[src/rtl/alu_uart_ctrl_pkg.sv]
// Shared opcode constants, state encoding and decode helpers for the ALU/UART sequencer.
package alu_uart_ctrl_pkg;

  localparam int unsigned NB_OP    = 6;
  localparam int unsigned NB_STATE = 3;

  localparam logic [NB_OP-1:0] OP_ADD = 6'h20;
  localparam logic [NB_OP-1:0] OP_SUB = 6'h22;
  localparam logic [NB_OP-1:0] OP_AND = 6'h24;
  localparam logic [NB_OP-1:0] OP_OR  = 6'h25;
  localparam logic [NB_OP-1:0] OP_XOR = 6'h26;
  localparam logic [NB_OP-1:0] OP_NOR = 6'h27;
  localparam logic [NB_OP-1:0] OP_SRA = 6'h03;
  localparam logic [NB_OP-1:0] OP_SRL = 6'h02;

  typedef enum logic [NB_STATE-1:0] {
    ST_GET_A    = 3'd0,
    ST_GET_B    = 3'd1,
    ST_GET_OP   = 3'd2,
    ST_EXEC     = 3'd3,
    ST_TX_START = 3'd4,
    ST_TX_WAIT  = 3'd5
  } state_t;

  function automatic logic is_valid_op(input logic [NB_OP-1:0] op);
    case (op)
      OP_ADD, OP_SUB, OP_AND, OP_OR, OP_XOR, OP_NOR, OP_SRA, OP_SRL: return 1'b1;
      default: return 1'b0;
    endcase
  endfunction

  function automatic logic is_busy_state(input state_t st);
    return (st == ST_EXEC) || (st == ST_TX_START) || (st == ST_TX_WAIT);
  endfunction

endpackage

[src/rtl/byte_timeout_timer.sv]
// Counts baud ticks while enabled; strobes expiry on the tick that reaches TIMEOUT_TICKS.
module byte_timeout_timer #(
  parameter int unsigned TIMEOUT_TICKS = 2048,
  parameter int unsigned NB_TIMEOUT    = 12
) (
  input  logic i_clock,
  input  logic i_reset,
  input  logic i_clear,
  input  logic i_enable,
  input  logic i_tick,
  output logic o_expire_c
);

  logic [NB_TIMEOUT-1:0] count;

  assign o_expire_c = i_enable && i_tick && (count == NB_TIMEOUT'(TIMEOUT_TICKS - 1));

  always_ff @(posedge i_clock) begin
    if (!i_reset || i_clear || o_expire_c) begin
      count <= '0;
    end else if (i_enable && i_tick) begin
      count <= count + NB_TIMEOUT'(1);
    end
  end

endmodule

[src/rtl/alu_uart_ctrl.sv]
// Collects A, B, opcode from the UART, runs the ALU and launches one transmit per command.
// Inter-byte timeout enabled with `define ALU_UART_CTRL_TIMEOUT_EN.
module alu_uart_ctrl
  import alu_uart_ctrl_pkg::*;
#(
  parameter int unsigned N_DATA        = 8,
  parameter int unsigned TIMEOUT_TICKS = 2048,
  parameter int unsigned NB_TIMEOUT    = 12
) (
  input  logic              i_clock,
  input  logic              i_reset,
  input  logic              i_tick,
  input  logic [N_DATA-1:0] i_rx_data,
  input  logic              i_rx_done,
  input  logic [N_DATA-1:0] i_alu_result,
  input  logic              i_tx_done,
  output logic [N_DATA-1:0] o_alu_a,
  output logic [N_DATA-1:0] o_alu_b,
  output logic [NB_OP-1:0]  o_alu_op,
  output logic [N_DATA-1:0] o_tx_data,
  output logic              o_tx_start,
  output logic              o_busy,
  output logic              o_op_error,
  output logic              o_timeout
);

  state_t            state, state_next;
  logic [N_DATA-1:0] a_next, b_next, tx_data_next;
  logic [NB_OP-1:0]  op_next;
  logic              op_error_next, timeout_next;
  logic              op_byte_ok_c;
  logic              expire_c;

`ifdef ALU_UART_CTRL_TIMEOUT_EN
  byte_timeout_timer #(
    .TIMEOUT_TICKS (TIMEOUT_TICKS),
    .NB_TIMEOUT    (NB_TIMEOUT)
  ) u_timer (
    .i_clock    (i_clock),
    .i_reset    (i_reset),
    .i_clear    (state_next != state),
    .i_enable   ((state == ST_GET_B) || (state == ST_GET_OP)),
    .i_tick     (i_tick),
    .o_expire_c (expire_c)
  );
`else
  logic unused_timeout_cfg;
  assign unused_timeout_cfg = ^{i_tick, 32'(TIMEOUT_TICKS), 32'(NB_TIMEOUT)};
  assign expire_c = 1'b0;
`endif

  // Opcode byte must carry zeros above the opcode field.
  assign op_byte_ok_c = (i_rx_data[N_DATA-1:NB_OP] == '0) && is_valid_op(i_rx_data[NB_OP-1:0]);

  always_comb begin
    state_next    = state;
    a_next        = o_alu_a;
    b_next        = o_alu_b;
    op_next       = o_alu_op;
    tx_data_next  = o_tx_data;
    op_error_next = 1'b0;
    timeout_next  = 1'b0;
    case (state)
      ST_GET_A: begin
        if (i_rx_done) begin
          a_next     = i_rx_data;
          state_next = ST_GET_B;
        end
      end
      ST_GET_B: begin
        if (i_rx_done) begin
          b_next     = i_rx_data;
          state_next = ST_GET_OP;
        end else if (expire_c) begin
          timeout_next = 1'b1;
          state_next   = ST_GET_A;
        end
      end
      ST_GET_OP: begin
        if (i_rx_done) begin
          if (op_byte_ok_c) begin
            op_next    = i_rx_data[NB_OP-1:0];
            state_next = ST_EXEC;
          end else begin
            op_error_next = 1'b1;
            state_next    = ST_GET_A;
          end
        end else if (expire_c) begin
          timeout_next = 1'b1;
          state_next   = ST_GET_A;
        end
      end
      ST_EXEC: begin
        tx_data_next = i_alu_result;
        state_next   = ST_TX_START;
      end
      ST_TX_START: state_next = ST_TX_WAIT;
      ST_TX_WAIT: begin
        if (i_tx_done) begin
          state_next = ST_GET_A;
        end
      end
      default: state_next = ST_GET_A;
    endcase
  end

  // Status outputs are registered from next state so they line up with the state register.
  always_ff @(posedge i_clock) begin
    if (!i_reset) begin
      state      <= ST_GET_A;
      o_alu_a    <= '0;
      o_alu_b    <= '0;
      o_alu_op   <= '0;
      o_tx_data  <= '0;
      o_tx_start <= 1'b0;
      o_busy     <= 1'b0;
      o_op_error <= 1'b0;
      o_timeout  <= 1'b0;
    end else begin
      state      <= state_next;
      o_alu_a    <= a_next;
      o_alu_b    <= b_next;
      o_alu_op   <= op_next;
      o_tx_data  <= tx_data_next;
      o_tx_start <= (state_next == ST_TX_START);
      o_busy     <= is_busy_state(state_next);
      o_op_error <= op_error_next;
      o_timeout  <= timeout_next;
    end
  end

endmodule

[config.mk]
export PLATFORM = asap7
export DESIGN_NAME = alu_uart_ctrl
export DESIGN_NICKNAME = d
export VERILOG_FILES = /design/src/rtl/alu_uart_ctrl_pkg.sv /design/src/rtl/byte_timeout_timer.sv /design/src/rtl/alu_uart_ctrl.sv
export SDC_FILE = /design/constraint.sdc
export NUM_CORES = 1
export LEC_CHECK = 0
export BUFFER_PORTS_ARGS = -buffer_cell BUFx2_ASAP7_75t_R
export CAP_MARGIN = 5
export CORE_MARGIN = 1
export CORE_UTILIZATION = 51
export CORNER = BC
export CTS_BUF_LIST = BUFx8_ASAP7_75t_R
export DETAILED_ROUTE_END_ITERATION = 6
export PLACE_DENSITY_LB_ADDON = 0.05
export RECOVER_POWER = 50
export SYNTH_ARGS = -nofsm -noshare
export SYNTH_HDL_FRONTEND = slang
export SYNTH_SLANG_ARGS = --single-unit
[constraint.sdc]
# times in ps, capacitances in fF
create_clock -name i_clock -period 196 [get_ports i_clock]
set_clock_uncertainty 15 [all_clocks]
set_input_delay 9.8 -clock i_clock [delete_from_list [all_inputs] [get_ports i_clock]]
set_output_delay 9.8 -clock i_clock [all_outputs]
set_load 10 [all_outputs]
# == Yosys cells after proc, flatten, opt, wreduce, memory -nomap -nowiden ==
# Cells that the tools add are included.
# classes
reduce_logical,10
mux,8
n_eq_ne,16
# op_table
op,n
$eq A6 B6 Y1 const B,6
$pmux W3 S6,1
$eq A3 B3 Y1 const B,4
$eq A6 B2 Y1 const B,2
$mux W3,4
$eq A3 B2 Y1 const B,3
$reduce_or A8 Y1,1
$reduce_and A3 Y1,2
$reduce_and A2 Y1,2
$eq A3 B1 Y1 const B,1
$logic_not A3 Y1,1
$logic_not A2 Y1,1
$logic_or A1 B1 Y1,2
$mux W1,2
$mux W2,1
$logic_and A1 B1 Y1,1
# totals
ff_bits,36
elab_cells,42
input_bits,21
out_inout_bits,34

# == Depth between registers and ports, before layout ==
# Gate-level depths: netlist of run 1.
# depth
word_depth,10
ltp_mapped,5
ltp_nobuf,4

# == Worst setup path before layout of run 1 ==
# Ideal clock, no wire load.
# synth_path
path_kind,register to register
from,reg state[2]
to,reg o_alu_a[0]
arrival_ps,140.3
n_path_buf,2
path_slack_ps,25.5
t_required_ps,165.8
path_stages_with_launch,6
period_less_slack_ps,170.5
setup_time_ps,15.2
path_cell_list,DFFHQNx1 -> AND3x1 -> BUFx3 -> BUFx3 -> AO21x1 -> OA211x2
# synth_between
elab_chain_cells,2
# synth_lines
element,line,text
start: declaration,alu_uart_ctrl.sv:27,"state_t state, state_next;"
start signal: assignment,alu_uart_ctrl.sv:120,state <= state_next;
$logic_not A3 Y1,alu_uart_ctrl.sv:63,case (state)
$reduce_and A2 Y1 (no line),-,
end signal: assignment,alu_uart_ctrl.sv:121,o_alu_a <= a_next;
end: declaration,alu_uart_ctrl.sv:17,"output logic [N_DATA-1:0] o_alu_a,"
# No other way between the ends.
# A chain may end at the register's enable or synchronous reset.

# == Worst setup path after layout of run 1 ==
# layout_path
from,reg state[1]
to,reg state[0]
# layout_between
elab_chain_cells,2
elab_cells_between_ends,7
cone_classes,5 x eq/ne; 1 x mux; 1 x reduce/logical
# layout_lines
element,line
"$eq A3 B3 Y1, or another cell as far along",alu_uart_ctrl.sv:63
$pmux W3 S6 *,alu_uart_ctrl.sv:63
# Every way passes the cells marked *; elsewhere a longest branch is shown, timed or not.

==> reports/qor.yml, run 1 <==
floorplan:
  die_area_um2: 74.03
  core_um2: 42.34
  ios: 55
  core.rowCount: 24
  die_y_um: 8.604
  initial_core_util_pct: 52.55
  die_x_um: 8.604
clocking:
  clock_path_buffers: 2
  postCtsResizedCells: 0
  path_clk_slew_ps: 12
  clockRootBuffer: "BUFx8"
  cts_sinks: 36
  numCtsBuffers: 5
  clk_latency_ps: 35
  cts_tree: "built"
  htreeDepth: 2
setup_path:
  r2r-end: "state[0]$_SDFF_PN0_"
  regToRegStartpoint: "state[1]$_SDFF_PN0_"
  path_class: "reg2reg"
  critical_path.cell_chain: "INVx1, AND4x1, AND3x1, OA21x2"
  critPathArrivalTime_ps: 189
  rr_worst_depth: 4
  path_max_fanout: 8
  slowest_delay_ps: 48
  cp-end-kind: "register"
  regToRegSetupSlack_ps: 21
  setup.worst_path.start: "state[1]$_SDFF_PN0_"
  slowest_stage: "DFFHQNx1"
  startpoint_type: "register"
  crit_end: "state[0]$_SDFF_PN0_"
  crit_required_ps: 210
detailed_routing:
  m3WireLength_um: 233
  num_vias: 1797
  firstDrtPassIters: 2
  dr_wl_m4_um: 31
  wl_m2_um: 160
  via_per_inst: 5.931
  drt_iter0_drc: 23
  ant_nets: 0
  routed_wl_um: 460
  avgRoutedWirePerCell_um: 1.518
  drc: 0
  top_layer: "M5"
sta:
  setup_tns_ps: 0
  max_slew.worst_pin.slew_ps: 72.68
  max_freq_mhz: 5720
  finalCritPeriodShare_pct: 89.19
  fin_ws_ps: 21.18
  fin_crit_ps: 174.8
  drv_slew: 0
  hold_viol: 0
  relSlewSlack_pct: 77.29
  rsz0062_at_grt: "false"
  setup_viol: 0
grt:
  grt_max_degree: 34
  grt_usage_pct: 7.965
  grt_pass1_vias: 1838
  grt_pass1_wl_um: 771
  grt_overflow: 0
synthesis:
  ys_warn_count: 1
  yosys_register_bits: 36
  synth_flop_cell: "DFFHQNx1"
  synth_top_area_share_pct: 47.18
  yosysTopAreaCell: "DFFHQNx1"
  netlist_instances: 176
  seq_area_frac_synth_pct: 47.18
  synth_cell_type_count: 19
  synthesis.nets: 197
  syn_avg_cell_area_um2: 0.1264
  synth_area_um2: 22.25
  synthArstFlopShare_pct: 0
  synth_area_leaders: "DFFHQNx1 47%, OA211x2 14%, INVx1 8.5%"
place:
  dp_hpwl_um: 338.5
  place_congestion: 0.5153
  io_buffers: 52
  dp_slack_ps: 17.77
final_layout:
  regArea_um2: 10.50
  drive_above_1_share_pct: 52.55
  post-route-util_pct: 70.73
  fill_cells: 251
  final_cell_mix: "77 x BUFx2, 43 x INVx1, 36 x DFFHQNx1"
  finalNetCount: 275
  multi_input_area_um2: 9.069
  synthToLayoutAreaGrowth_pct: 34.60
  final_common_cell: "BUFx2"
  antennaDiodeCount: 0
min_path:
  min-delay-path-class: "in2reg"
power_and_ir_drop:
  powerDensity_mw_per_mm2: 22770
  p_total_uw: 681.9
  power.leakage_uw: 0.01844
  p_switching_uw: 200.4
  power_frac_comb_pct: 22.4
  seqPwrFrac_pct: 44.6
  netSwitchingFraction_pct: 29.38
  p_clk_share_pct: 33.0
  intPower_uw: 481.5
  ir_drop_uv: 5526
status:
  status: "completed"
job:
  drv_cap: 0
metal layers:
layer	track usage (%)	vias to the layer above
M1	-	735
M2	14.49	922
M3	17.30	99
M4	2.304	41
M5	4.425	0
M6	0	0
M7	0	-
timing repair:
item	in CTS	in global routing
setup buffers	0	0
setup endpoints to repair	0	0
hold buffers	25	0
hold endpoints to repair	30	0
worst max-delay path: cells and delay by family, from the launching register on:
kind	cells	cell delay (ps)
DFF	1	48
buffers and inverters	1	17
AOI/OAI and AO/OA	1	17
and+or+nand+nor	2	71
logic make-up (layout without fill, tap and decap cells):
logic type             Yosys count  in the layout  synth area share, %
and+or+nand+nor                 33             33                14.48
other                            1              1               0.1966
DFF                             36             36                47.18
buffers and inverters           53            132                11.86
AOI/OAI and AO/OA               53             53                26.28
power groups by stage:
stage                     Combinational [uW]  Sequential [uW]  Clock, uW
after floorplan                          112              311          0
after global placement                   140              312          0
after global routing                     158              304        236
after detailed placement                 142              312          0
final                                    153              304        225
after CTS                                153              304        228
flip-flops by register name (all words and copies together), names as in the netlist:
signal,count
state,3
o_busy,1
o_alu_a,8
o_alu_b,8
o_tx_data,8
o_tx_start,1
o_op_error,1
o_alu_op,6
stage by stage:
step                      hold WS, ps  instances  instance area [um2]
after floorplan                -4.231        176                22.25
after global placement          19.71        270                27.03
after detailed placement        19.62        270                27.03
after CTS                       1.360        303                29.95
after global routing            1.800        303                29.95
final                           2.542        303                29.95
cell usage after synthesis (4+ instances only):
cell / count
AND3x1: 8
AND4x1: 4
AO21x1: 17
AOI211x1: 4
BUFx2: 8
DFFHQNx1: 36
INVx1: 43
NAND2x1: 4
OA211x2: 26
OA21x2: 5
OR2x2: 9
worst min path at each step:
stage | startpoint | cells after the start | endpoint
floorplan | i_reset | 1 | state[2]$_SDFF_PN0_
global placement | i_rx_data[6] | 2 | o_alu_b[6]$_SDFFE_PN0P_
detailed placement | i_rx_data[7] | 2 | o_alu_a[7]$_SDFFE_PN0P_
CTS | i_tx_done | 4 | state[2]$_SDFF_PN0_
global route | i_tx_done | 4 | state[2]$_SDFF_PN0_
finish | i_tx_done | 4 | state[2]$_SDFF_PN0_
cell type report:
type,instances,area share [%]
Clock buffer,5,2.921
Clock inverter,3,0.7303
Inverter,43,6.280
Multi-Input combinational cell,86,30.28
Sequential cell,36,35.05
Tap cell,48,4.674
Tie cell,1,0.1461
Timing Repair Buffer,81,19.91
No activity file was read; power rests on OpenSTA's default activity.
==> run 2, diff against run 1 <==
Settings changed: ABC_AREA set to 1, RECOVER_POWER 50 to unset.
==> reports/qor.yml, run 2 <==
status:
  status: "finished with violations"
  violations: "hold timing"
sta:
  finalCritPeriodShare_pct: 89.01
  relSlewSlack_pct: 76.47
  fin_crit_ps: 174.5
  rsz0062_at_grt: "false"
  setup_tns_ps: 0
  drv_slew: 0
  setup_viol: 0
  holdWs_ps: -0.3292
  max_slew.worst_pin.slew_ps: 75.29
  max_freq_mhz: 5732
  hold_viol: 1
setup_path:
  cp-end-kind: "register"
  slowest_delay_ps: 52
  path_common_cell: "OA21x2"
  critical_path.cell_chain: "INVx1, AND3x2, OA21x2, OA21x2, BUFx2"
  path_max_fanout: 9
  path_class: "reg2reg"
  slowest_stage: "DFFHQNx1"
  critPathArrivalTime_ps: 189
  critPathTopFamily: "flip-flops"
  crit_required_ps: 210
  crit_buf_inv: 2
  startpoint_type: "register"
final_layout:
  final_cell_mix: "97 x BUFx2, 43 x INVx1, 36 x DFFHQNx1"
  final_cell_count_no_fill: 333
  fill_cells: 252
  multi_input_area_um2: 10.40
  synthToLayoutAreaGrowth_pct: 37.98
  final_common_cell: "BUFx2"
  finalNetCount: 304
  drive_above_1_share_pct: 52.65
  regArea_um2: 10.50
  antennaDiodeCount: 0
  reg.largest.list: "o_alu_a x8, o_alu_b x8, o_tx_data x8"
synthesis:
  seq_area_frac_synth_pct: 43.69
  syn_avg_cell_area_um2: 0.1306
  synth_top_area_share_pct: 43.69
  synth_commonest_cells: "43 x INVx1, 36 x DFFHQNx1, 17 x OA21x2"
  yosysTopAreaCell: "DFFHQNx1"
  synthesis.nets: 205
  synth_most_common_cell: "INVx1"
  synth_area_um2: 24.03
  synthArstFlopShare_pct: 0
  netlist_instances: 184
  yosys_register_bits: 36
  synth_cell_type_count: 26
  synth_area_leaders: "DFFHQNx1 44%, INVx1 7.8%, OA21x2 7.2%"
  synth_flop_cell: "DFFHQNx1"
  ys_warn_count: 1
detailed_routing:
  avgRoutedWirePerCell_um: 1.393
  routed_wl_um: 464
  dr_wl_m4_um: 42
  m3WireLength_um: 231
  drc: 0
  wl_m2_um: 163
  num_vias: 1814
  via_per_inst: 5.447
  drt_iter0_drc: 13
  firstDrtPassIters: 3
  ant_nets: 0
place:
  dp_hpwl_um: 328.5
  io_buffers: 52
  place_congestion: 0.5171
  dpl.cell_count: 281
power_and_ir_drop:
  seqPwrFrac_pct: 43.3
  power_frac_comb_pct: 21.0
  p_switching_uw: 197.9
  netSwitchingFraction_pct: 27.85
  p_clk_share_pct: 35.7
  intPower_uw: 512.5
  power.leakage_uw: 0.01973
  powerDensity_mw_per_mm2: 21430
  ir_drop_uv: 6401
clocking:
  path_clk_slew_ps: 11
  numCtsBuffers: 5
  cts_sinks: 36
  cts_tree: "built"
  cts-hold-fix-buffers: 45
  postCtsResizedCells: 0
  htreeDepth: 2
  clock_path_buffers: 2
  clockRootBuffer: "BUFx8"
  cts_setup_buffers: 0
  clk_latency_ps: 35
grt:
  grt_usage_pct: 7.799
  grt_pass1_wl_um: 776
  grt_max_degree: 18
  grt_pass1_vias: 1817
  grt_overflow: 0
floorplan:
  die_area_um2: 78.55
  die_y_um: 8.863
  core_um2: 45.93
  die_x_um: 8.863
  core.rowCount: 25
  initial_core_util_pct: 52.32
  ios: 55
min_path:
  min-delay-path-class: "in2reg"
job:
  drv_cap: 0
## run 2: final timing paths
| check | start | end | slack [ps] | depth (start not counted) |
|---|---|---|---|---|
| max | state[1]$_SDFF_PN0_ | o_tx_data[4]$_SDFFE_PN0P_ | 22 | 5 |
| min | i_rx_done | o_alu_b[0]$_SDFFE_PN0P_ | -0.3 | 4 |
| max reg2reg | state[1]$_SDFF_PN0_ | o_tx_data[4]$_SDFFE_PN0P_ | 22 | 5 |
| min reg2reg | o_alu_a[1]$_SDFFE_PN0P_ | o_alu_a[1]$_SDFFE_PN0P_ | 21 | 1 |
## run 2: logic make-up (layout without fill, tap and decap cells)
| kind of cell | after synthesis | in the layout | synth area share [%] |
|---|---|---|---|
| AOI/OAI and AO/OA | 51 | 51 | 24.45 |
| DFF | 36 | 36 | 43.69 |
| buffers and inverters | 56 | 155 | 12.86 |
| and+or+nand+nor | 40 | 40 | 18.81 |
| other | 1 | 1 | 0.1820 |
## run 2: power groups by stage
stage / Combinational [uW] / Clock [uW] / Sequential (uW)
finish: 149 / 254 / 308
global route: 154 / 264 / 308
CTS: 149 / 256 / 308
detailed placement: 131 / 0 / 316
global placement: 130 / 0 / 316
floorplan: 102 / 0 / 315
## run 2: layer usage
metal  up-vias  part of all wire (%)  track usage [%]
M2         928                    35            14.92
M1         759                     -                -
M3          89                    50            16.20
M4          38                   9.1            3.805
M7           -                     0                0
M5           0                   5.6            2.935
M6           0                     0                0
## run 2: tightest hold or removal path, stage by stage
cell and delay (ps):
BUFx2 13, NAND2x2 18, NOR2x1 12, AOI211x1 7
## run 2: per-stage QoR
stage                     setup WS (ps)  cell area [um2]  util, %  total power (uW)
after global placement            21.12            28.65    62.38             445.8
after CTS                         23.36            33.15    72.19             713.5
after detailed placement          19.11            28.65    62.38             447.3
after global routing              17.74            33.15    72.19             726.3
after floorplan                   28.86            24.03        -             417.2
final                             21.54            33.15    72.19             710.4
## run 2: cell type report
type                            count  share of cell area, %
Timing Repair Buffer              100                  22.12
Sequential cell                    36                  31.66
Multi-Input combinational cell     91                  31.35
Tie cell                            1                 0.1319
Tap cell                           50                  4.398
Inverter                           48                  6.640
Clock buffer                        7                  3.694
